### src/rtl/mem_dumper_pkg.sv
// Shared definitions for the memory dumper: port widths and FSM state encoding.
// The encoding matches the one used by the controller and the program loader.
package mem_dumper_pkg;

    localparam int MD_ADDR_WIDTH = 8;
    localparam int MD_DATA_WIDTH = 8;

    localparam logic [2:0] ST_IDLE    = 3'd0;
    localparam logic [2:0] ST_ADDR    = 3'd1;
    localparam logic [2:0] ST_STROBE  = 3'd2;
    localparam logic [2:0] ST_CAPTURE = 3'd3;
    localparam logic [2:0] ST_SEND    = 3'd4;
    localparam logic [2:0] ST_DONE    = 3'd5;

endpackage

### src/rtl/mem_dumper.sv
// Walks an inclusive address range, reading one byte every 4 cycles through the strobe protocol.
// Each byte is held on a valid/ready stream; a stalled consumer freezes the walk with no memory activity.
module mem_dumper
    import mem_dumper_pkg::*;
#(
    parameter int ADDR_WIDTH = MD_ADDR_WIDTH,
    parameter int DATA_WIDTH = MD_DATA_WIDTH
) (
    input  logic                  i_clock,
    input  logic                  i_reset,
    input  logic                  i_start,
    input  logic                  i_abort,
    input  logic [ADDR_WIDTH-1:0] i_start_addr,
    input  logic [ADDR_WIDTH-1:0] i_last_addr,
    output logic                  o_mem_clock,
    output logic                  o_mem_write,
    output logic [ADDR_WIDTH-1:0] o_mem_addr,
    output logic [DATA_WIDTH-1:0] o_mem_to,
    input  logic [DATA_WIDTH-1:0] i_mem_from,
    output logic [DATA_WIDTH-1:0] o_out_data,
    output logic                  o_out_valid,
    input  logic                  i_out_ready,
    output logic                  o_busy,
    output logic                  o_done
);

    logic [2:0]            r_state;
    logic [ADDR_WIDTH-1:0] r_cur;
    logic [ADDR_WIDTH-1:0] r_last;
    logic [DATA_WIDTH-1:0] r_out_data;
    logic [ADDR_WIDTH-1:0] w_cur_inc;

    // Natural overflow gives the wrap from the top address back to zero.
    assign w_cur_inc = r_cur + {{(ADDR_WIDTH-1){1'b0}}, 1'b1};

    always_ff @(posedge i_clock) begin
        if (i_reset) begin
            r_state    <= ST_IDLE;
            r_cur      <= '0;
            r_last     <= '0;
            r_out_data <= '0;
        end else if (i_abort && (r_state != ST_IDLE)) begin
            // Abort beats a same-cycle handshake: the pending byte counts as not sent.
            r_state <= ST_IDLE;
        end else begin
            case (r_state)
                ST_IDLE: begin
                    if (i_start) begin
                        r_cur   <= i_start_addr;
                        r_last  <= i_last_addr;
                        r_state <= ST_ADDR;
                    end
                end
                ST_ADDR:    r_state <= ST_STROBE;
                ST_STROBE:  r_state <= ST_CAPTURE;
                ST_CAPTURE: begin
                    r_out_data <= i_mem_from;
                    r_state    <= ST_SEND;
                end
                ST_SEND: begin
                    if (i_out_ready) begin
                        if (r_cur == r_last) begin
                            r_state <= ST_DONE;
                        end else begin
                            r_cur   <= w_cur_inc;
                            r_state <= ST_ADDR;
                        end
                    end
                end
                ST_DONE:    r_state <= ST_IDLE;
                default:    r_state <= ST_IDLE;
            endcase
        end
    end

    assign o_mem_clock = (r_state == ST_STROBE);
    assign o_mem_write = 1'b0;
    assign o_mem_addr  = r_cur;
    assign o_mem_to    = '0;
    assign o_out_data  = r_out_data;
    assign o_out_valid = (r_state == ST_SEND);
    assign o_busy      = (r_state != ST_IDLE);
    assign o_done      = (r_state == ST_DONE);

endmodule

### config.mk
export PLATFORM = ihp-sg13g2
export DESIGN_NAME = mem_dumper
export DESIGN_NICKNAME = d
export VERILOG_FILES = /design/src/rtl/mem_dumper_pkg.sv /design/src/rtl/mem_dumper.sv
export SDC_FILE = /design/constraint.sdc
export NUM_CORES = 1
export LEC_CHECK = 0
export BUFFER_PORTS_ARGS = -buffer_cell sg13g2_buf_2
export CAP_MARGIN = 20
export CORE_ASPECT_RATIO = 1.25
export CORE_MARGIN = 24
export CORE_UTILIZATION = 56
export DETAILED_ROUTE_END_ITERATION = 6
export PLACE_DENSITY = 0.87
export SLEW_MARGIN = 20
export SYNTH_ARGS = -nofsm -noshare
export SYNTH_HDL_FRONTEND = slang
export SYNTH_SLANG_ARGS = --single-unit
### constraint.sdc
create_clock -name i_clock -period 2.5 [get_ports i_clock]
set_input_delay 0.25 -clock i_clock [delete_from_list [all_inputs] [get_ports i_clock]]
set_output_delay 0.25 -clock i_clock [all_outputs]
set_load 0.02 [all_outputs]
==> results of run 1 <==
## path summary, 6_finish.rpt
| path | slack [ps] | cells past startpoint | to | from |
|---|---|---|---|---|
| setup / recovery | 1120 | 7 | o_mem_addr[0] | r_state[0] |
| hold / removal | 220 | 3 | o_out_data[2] | i_mem_from[2] |
| setup reg to reg | 1120 | 7 | o_mem_addr[0] | r_state[0] |
| hold reg to reg | 310 | 2 | o_out_data[4] | o_out_data[4] |
## report_power, final
group / switching, mW / internal [mW]
Clock: 0.0843 / 0.0751
Combinational: 0.0980 / 0.0648
Sequential: 0.0238 / 0.622
Total: 0.206 / 0.762
## area by class of cell
cell class                      instances  area share
Multi-Input combinational cell        149       0.394
Sequential cell                        27       0.361
Timing Repair Buffer                   60       0.143
Tie cell                               36      0.0713
Clock buffer                            5      0.0198
Inverter                                7      0.0104
Clock inverter                          1     0.00148
## registers in the layout, summed over array words and instances, names as in the netlist
| name | flops |
|---|---|
| o_mem_addr | 8 |
| o_out_data | 8 |
| r_last | 8 |
| r_state | 3 |
## per-stage QoR
step | power (mW) | utilization | std cells
after floorplan | 0.759 | - | 238
after global placement | 0.808 | 0.733 | 279
after detailed placement | 0.814 | 0.733 | 279
after CTS | 0.971 | 0.749 | 285
after global routing | 1.01 | 0.749 | 285
final | 0.968 | 0.749 | 285
## synth_stat cells
master,n
a21o_1,4
a21oi_1,24
a21oi_2,1
a22oi_1,3
and2_1,4
buf_1,15
buf_2,3
buf_8,1
dfrbpq_1,27
inv_1,7
mux2_1,1
nand2_1,32
nand2_2,2
nand2b_1,3
nand3_1,4
nand3b_1,1
nand4_1,4
nor2_1,9
nor2_2,2
nor2b_1,5
nor3_1,3
nor3_2,2
nor4_1,5
nor4_2,1
o21ai_1,21
or2_1,3
or3_1,2
or4_1,4
tiehi,1
tielo,1
xnor2_1,9
## logic make-up (layout without fill, tap and decap cells)
family	Yosys count	in the layout	synth area share
muxes	1	1	0.00609
xor gates and xnor gates	9	9	0.0439
and+or+nand+nor	86	86	0.265
buffers and inverters	26	73	0.0664
other	2	36	0.00487
AOI/OAI and AO/OA	53	53	0.170
DFF	27	27	0.444
## critical path, stage by stage, from the launching register on
cell,delay (ps)
dfrbpq_1,240
or2_1,180
buf_1,130
a21o_1,150
buf_1,150
nor4_1,190
mux2_1,150
nand2b_1,70
## routing by layer
metal / vias up / part of all wire / wire length (um) / global-route usage
Metal1: 846 / - / - / -
Metal2: 670 / 0.58 / 3960 / 0.181
Metal3: 43 / 0.39 / 2710 / 0.0923
Metal4: 5 / 0.026 / 178 / 0.00234
Metal5: - / 0.0039 / 27 / 0
==> flow_summary.yaml, run 1 <==
floorplan:
  die-area_mm2: 0.0147
  die_y_um: 130
  fp.dieW_um: 113
  row_count: 20
  start_util: 0.608
  io_pins: 58
  core_area_mm2: 0.00490
  taps: 0
clock_tree:
  cts-buffers-inserted: 5
  cts_tree: "built"
  htreeDepth: 2
  cts_resized: 0
  clock-sinks: 27
  clk_pin_slew_ps: 50
  cts_hold_buf: 0
  clk_latency_ps: 190
  clock_path_buffers: 2
  root_buffer: "buf_4"
  cts_setup_buffers: 0
route:
  drtPass1Iterations: 4
  drt_iter0_drc: 120
  via_per_inst: 5.49
  ant_nets: 0
  drc_errors: 0
  vias: 1564
  wl_um: 6880
  routedWlPerCell_um: 24.1
sta:
  slew_viol_final: 0
  fanout_violations: 0
  finClkSkew_ps: 3.02
  layout_min_cycle_time_ps: 1380
  report.final.setup_viol: 0
  post-route-period-util: 0.550
  hold-worst-slack_ps: 225
  fin_ws_ps: 1120
  slew_headroom: 0.848
  hold_violations: 0
  worst_pin_slew_ps: 382
  fmax_mhz: 727
  rsz0062_at_grt: "no"
  fin_setup_tns_ps: 0
finish:
  nets: 315
  antenna_cells: 0
  design_area_mm2: 0.00367
  drive_gt1_frac: 0.214
  layout.cells.most_common_list: "buf_2, nand2_1, dfrbpq_1, tiehi, a21oi_1"
  register_area_mm2: 0.00132
  area_growth_pct: 23.1
  final_common_cell: "buf_2"
  num-fill-cells: 258
  multiInputGateArea_mm2: 0.00144
global_route:
  antenna_found_initial: 0
  track_usage: 0.0661
  grt_pass1_vias: 1546
  grt_max_degree: 9
  grt-ovfl-total: 0
  grt_pass1_wl_um: 10400
synthesis:
  synth.top_cell.area_share: 0.444
  ys_seq_area_frac: 0.444
  syn_inst: 204
  postSynthAreaPerCell_um2: 14.6
  ys_types: 31
  syn_area_mm2: 0.00298
  ys_top_cells_by_area: "dfrbpq_1, nand2_1, a21oi_1, o21ai_1, xnor2_1"
  synth_seq_cells: 27
  yosys_warnings: 1
  synth_largest_area_cell: "dfrbpq_1"
placed_design:
  port-buffer-count: 48
  pre_cts_slack_ps: 1180
  place_congestion: 0.541
  dpl-instance-area_mm2: 0.00359
  dp_hpwl_um: 5770
run_status:
  status: "completed"
critical_path:
  worstSetupStartpointType: "register"
  critical_path_class: "reg -> reg"
  required_ps: 2570
  worstPathArrival_ps: 1450
  crit_fanout: 8
  critPathCaptureType: "register"
hold_path:
  hp-class: "in -> reg"
power_and_ir_drop:
  ir_drop_v: 0.00264
  p_per_area_mw_per_mm2: 264
  leakage_nw: 90.9
run:
  maxCapViolCount: 0
No activity file was read; power rests on OpenSTA's default activity.
==> run 2, diff against run 1 <==
- CORE_UTILIZATION: 56 -> 47
- PLACE_DENSITY: 0.87 -> 0.77
- clock period: 2.5 -> 1.2 ns (I/O delays scaled with it)
==> flow_summary.yaml, run 2 (same netlist as run 1, synthesis figures left out) <==
clock_tree:
  clock-sinks: 27
  root_buffer: "buf_4"
  cts_tree: "built"
  clk_latency_ps: 200
  cts-buffers-inserted: 5
  clock_path_buffers: 2
  clk_pin_slew_ps: 50
  htreeDepth: 2
finish:
  area_growth_pct: 30.1
  nets: 336
  drive_gt1_frac: 0.225
  final_common_cell: "buf_2"
  fin_util: 0.656
  layout.cells.most_common_list: "buf_2, nand2_1, dfrbpq_1, tiehi, buf_1"
  antenna_cells: 0
  num-fill-cells: 329
floorplan:
  taps: 0
  start_util: 0.504
  die_y_um: 137
  io_pins: 58
  core_area_mm2: 0.00591
  die-area_mm2: 0.0163
  fp.dieW_um: 119
  row_count: 22
sta:
  slew_viol_final: 0
  fin_setup_tns_ps: 0
  worst_pin_slew_ps: 200
  slew_headroom: 0.920
  hold_violations: 0
  post-route-period-util: 0.963
  finClkSkew_ps: 5.88
  report.final.setup_viol: 0
  fanout_violations: 0
  hold-worst-slack_ps: 84.8
  fmax_mhz: 866
  layout_min_cycle_time_ps: 1160
route:
  drtPass1Iterations: 4
  via_per_inst: 5.64
  wl_um: 7140
  routedWlPerCell_um: 23.3
  routedLengthmetal2_um: 3810
  drt_iter0_drc: 78
  vias: 1725
  drc_errors: 0
  wl_metal3_um: 3020
  ant_nets: 0
  metal4WireLength_um: 302
critical_path:
  rr_startpoint: "o_mem_addr[1]"
  critical_path_class: "reg -> reg"
  critPathLaunch: "o_mem_addr[1]"
  worstPathArrival_ps: 1240
  worstSetupStartpointType: "register"
  crit_fanout: 6
  r2r_cells: 7
  critPathCaptureType: "register"
  required_ps: 1280
power_and_ir_drop:
  leakage_nw: 141
  p_sw_uw: 456
  seq_power_share: 0.642
  p_clk_frac: 0.172
  p_sw_frac: 0.221
  p_per_area_mw_per_mm2: 532
  power.total_mw: 2.06
  combPwrFrac: 0.186
  ir_drop_v: 0.00540
  intPower_mw: 1.61
run_status:
  status: "completed"
global_route:
  grt_pass1_wl_um: 10800
  antenna_found_initial: 0
  grt-ovfl-total: 0
  track_usage: 0.0595
  grt_pass1_vias: 1649
  grt_max_degree: 9
hold_path:
  hold_path_depth: 3
  hold_start: "i_mem_from[0]"
  hp-class: "in -> reg"
placed_design:
  dp_hpwl_um: 5850
  port-buffer-count: 48
  place_congestion: 0.501
run:
  maxCapViolCount: 0
==> run 2: power groups by stage <==
stage                     clock [mW]  combinational (mW)  sequential (mW)
after floorplan                    0               0.217             1.36
after global placement             0               0.376             1.34
after detailed placement           0               0.378             1.34
after CTS                      0.357               0.381             1.32
after global routing           0.388               0.431             1.33
final                          0.354               0.384             1.32
==> run 2: path summary, 6_finish.rpt <==
| path | to | slack, ps |
|---|---|---|
| worst max-delay path | o_mem_addr[0] | 40 |
| worst min-delay path | o_out_data[0] | 80 |
| worst min register to register | o_out_data[0] | 320 |
| worst max register to register | o_mem_addr[0] | 40 |
==> run 2: metal layers <==
metal | track usage | share of wire
Metal5 | 0 | 0
Metal4 | 0 | 0.042
Metal3 | 0.0907 | 0.42
Metal2 | 0.154 | 0.53
==> run 2: area by class of cell <==
| class | count | area [um^2] | share of cell area |
|---|---|---|---|
| Multi-Input combinational cell | 149 | 1440 | 0.372 |
| Sequential cell | 27 | 1320 | 0.341 |
| Timing Repair Buffer | 81 | 733 | 0.189 |
| Tie cell | 36 | 261 | 0.0674 |
| Clock buffer | 5 | 72.6 | 0.0187 |
| Inverter | 7 | 38.1 | 0.00983 |
| Clock inverter | 1 | 5.44 | 0.00140 |
==> run 2: repair_timing <==
| action | 4_1_cts | 5_1_grt |
|---|---|---|
| endpoints found under the setup margin | 1 | 11 |
| gates cloned | 0 | 0 |
| setup buffers | 0 | 6 |
| gates resized for setup | 0 | 5 |
| pin swaps | 1 | 4 |
| hold buffers | 0 | 0 |
==> run 2: critical path, cell delays in order (launching register included) <==
cell      delay, ps
dfrbpq_1        220
xnor2_1         120
nand4_1         150
nor3_2          110
buf_8           110
buf_2            80
mux2_1          150
nand2b_1        100
==> run 2: metrics by stage <==
step	std cells	worst slack, ps	instance area [um^2]
final	306	44.8	3880
after global routing	306	-8.94	3880
after CTS	300	3.32	3780
after detailed placement	294	3.89	3700
after global placement	294	63.9	3700
after floorplan	238	51.3	3230
==> run 3, diff against run 2 <==
- SETUP_SLACK_MARGIN: default -> 0.3
- clock period: 1.2 -> 1.04 ns (I/O delays scaled with it)
==> flow_summary.yaml, run 3 (same netlist as run 1, synthesis figures left out) <==
run_status:
  status: "finished with violations"
  violations: "setup timing"
finish:
  antenna_cells: 0
  register_area_mm2: 0.00135
  multiInputGateArea_mm2: 0.00163
  drive_gt1_frac: 0.427
  final_common_cell: "buf_2"
  layout.cells.most_common_list: "buf_2, buf_1, tiehi, nand2_2, o21ai_1"
  area_growth_pct: 58.5
  num-fill-cells: 232
  nets: 365
global_route:
  grt_pass1_vias: 1826
  grt_pass1_wl_um: 12000
  track_usage: 0.0658
  antenna_found_initial: 0
  grt_max_degree: 9
  grt-ovfl-total: 0
placed_design:
  place_congestion: 0.514
  dp_hpwl_um: 5870
  port-buffer-count: 48
floorplan:
  core_area_mm2: 0.00591
  die_y_um: 137
  start_util: 0.504
  die-area_mm2: 0.0163
  io_pins: 58
  row_count: 22
  taps: 0
  fp.dieW_um: 119
route:
  ant_nets: 0
  wl_um: 7970
  vias: 1759
  drc_errors: 0
  via_per_inst: 5.22
  drt_iter0_drc: 89
  routedWlPerCell_um: 23.6
  drtPass1Iterations: 4
critical_path:
  critPathCapture: "o_mem_addr[0]"
  critPathLaunch: "r_last[4]"
  r2r_cells: 6
  r2r-end: "o_mem_addr[0]"
  slowest_delay_ps: 210
  r2r_slack_ps: -110
  rr_startpoint: "r_last[4]"
  crit_fanout: 3
  worstSetupStartpointType: "register"
  critical_path_class: "reg -> reg"
  crit_chain: "xnor2_1 > nand4_1 > nor3_2 > buf_1 > mux2_1 > nand2b_1"
  critPathCaptureType: "register"
  worstPathArrival_ps: 1230
  required_ps: 1120
  cpMaxStageDelayCell: "dfrbpq_2"
sta:
  report.final.setup_viol: 9
  worst_pin_slew_ps: 257
  hold-worst-slack_ps: 75.6
  rsz0062_at_grt: "yes"
  hold_violations: 0
  post-route-period-util: 1.11
  slew_viol_final: 0
  finClkSkew_ps: 4.32
  fin_setup_tns_ps: -552
  fmax_mhz: 870
  slew_headroom: 0.898
  layout_min_cycle_time_ps: 1150
  fin_ws_ps: -110
  fanout_violations: 0
run:
  maxCapViolCount: 0
power_and_ir_drop:
  ir_drop_v: 0.00933
  leakage_nw: 118
  p_per_area_mw_per_mm2: 558
hold_path:
  hp-class: "in -> reg"
clock_tree:
  clock-sinks: 27
  root_buffer: "buf_4"
  clock_path_buffers: 2
  cts_tree: "built"
  htreeDepth: 2
  clk_pin_slew_ps: 50
  clk_latency_ps: 200
  cts-buffers-inserted: 5
==> run 3: changes by cell type in the layout (fill, tap and decap cells not counted), sizes merged <==
cell / before / now
buf: 86 / 117
==> run 3: cell type report <==
class | count | area share
multi-input cells | 149 | 0.345
flip-flops and latches | 27 | 0.286
repair buffers | 110 | 0.282
tie cells | 36 | 0.0553
clock buffers | 7 | 0.0184
inverters | 7 | 0.0123
clock inverters | 1 | 0.00115
==> run 3: routing by layer <==
metal / wire length [um] / global-route usage
Metal2: 4360 / 0.168
Metal3: 3350 / 0.101
Metal4: 253 / 0
Metal5: 0 / 0
==> run 3: what timing repair did <==
item | 4_1_cts | 5_1_grt
setup buffers | 17 | 12
pin swaps | 17 | 17
endpoints found under the setup margin | 34 | 38
resized for setup | 52 | 26
hold buffers | 0 | 0
==> run 3: where the power goes <==
part           internal (mW)  total (mW)  switching [mW]
logic                  0.332       0.662           0.330
registers               1.51        1.54          0.0348
clock network          0.202       0.428           0.226
==> run 3: worst min path at each step <==
stage	start	to	slack [ps]	cells after the start
CTS	i_mem_from[1]	o_out_data[1]	60	3
global placement	i_last_addr[4]	r_last[4]	280	3
finish	i_last_addr[1]	r_last[1]	80	3
global route	i_last_addr[0]	r_last[0]	70	3
detailed placement	i_last_addr[6]	r_last[6]	280	3
floorplan	i_last_addr[0]	r_last[0]	210	2
==> run 3: through the flow <==
stage               power, mW  cells  setup WS (ps)  utilization  area, um^2
floorplan                1.88    238          -9.93            -        3340
global placement         2.02    300          -23.6        0.654        3860
detailed placement       2.03    300          -66.1        0.654        3860
CTS                      2.53    325          -50.9        0.745        4400
global route             2.74    337           -160        0.799        4720
finish                   2.63    337           -110        0.799        4720
==> run 3: worst max-delay path, delay by kind of cell (launching register included) <==
family                    cells  cell delay (ps)
xor gates and xnor gates      1              100
DFF                           1              210
and+or+nand+nor               3              440
buffers and inverters         1              130
muxes                         1              160
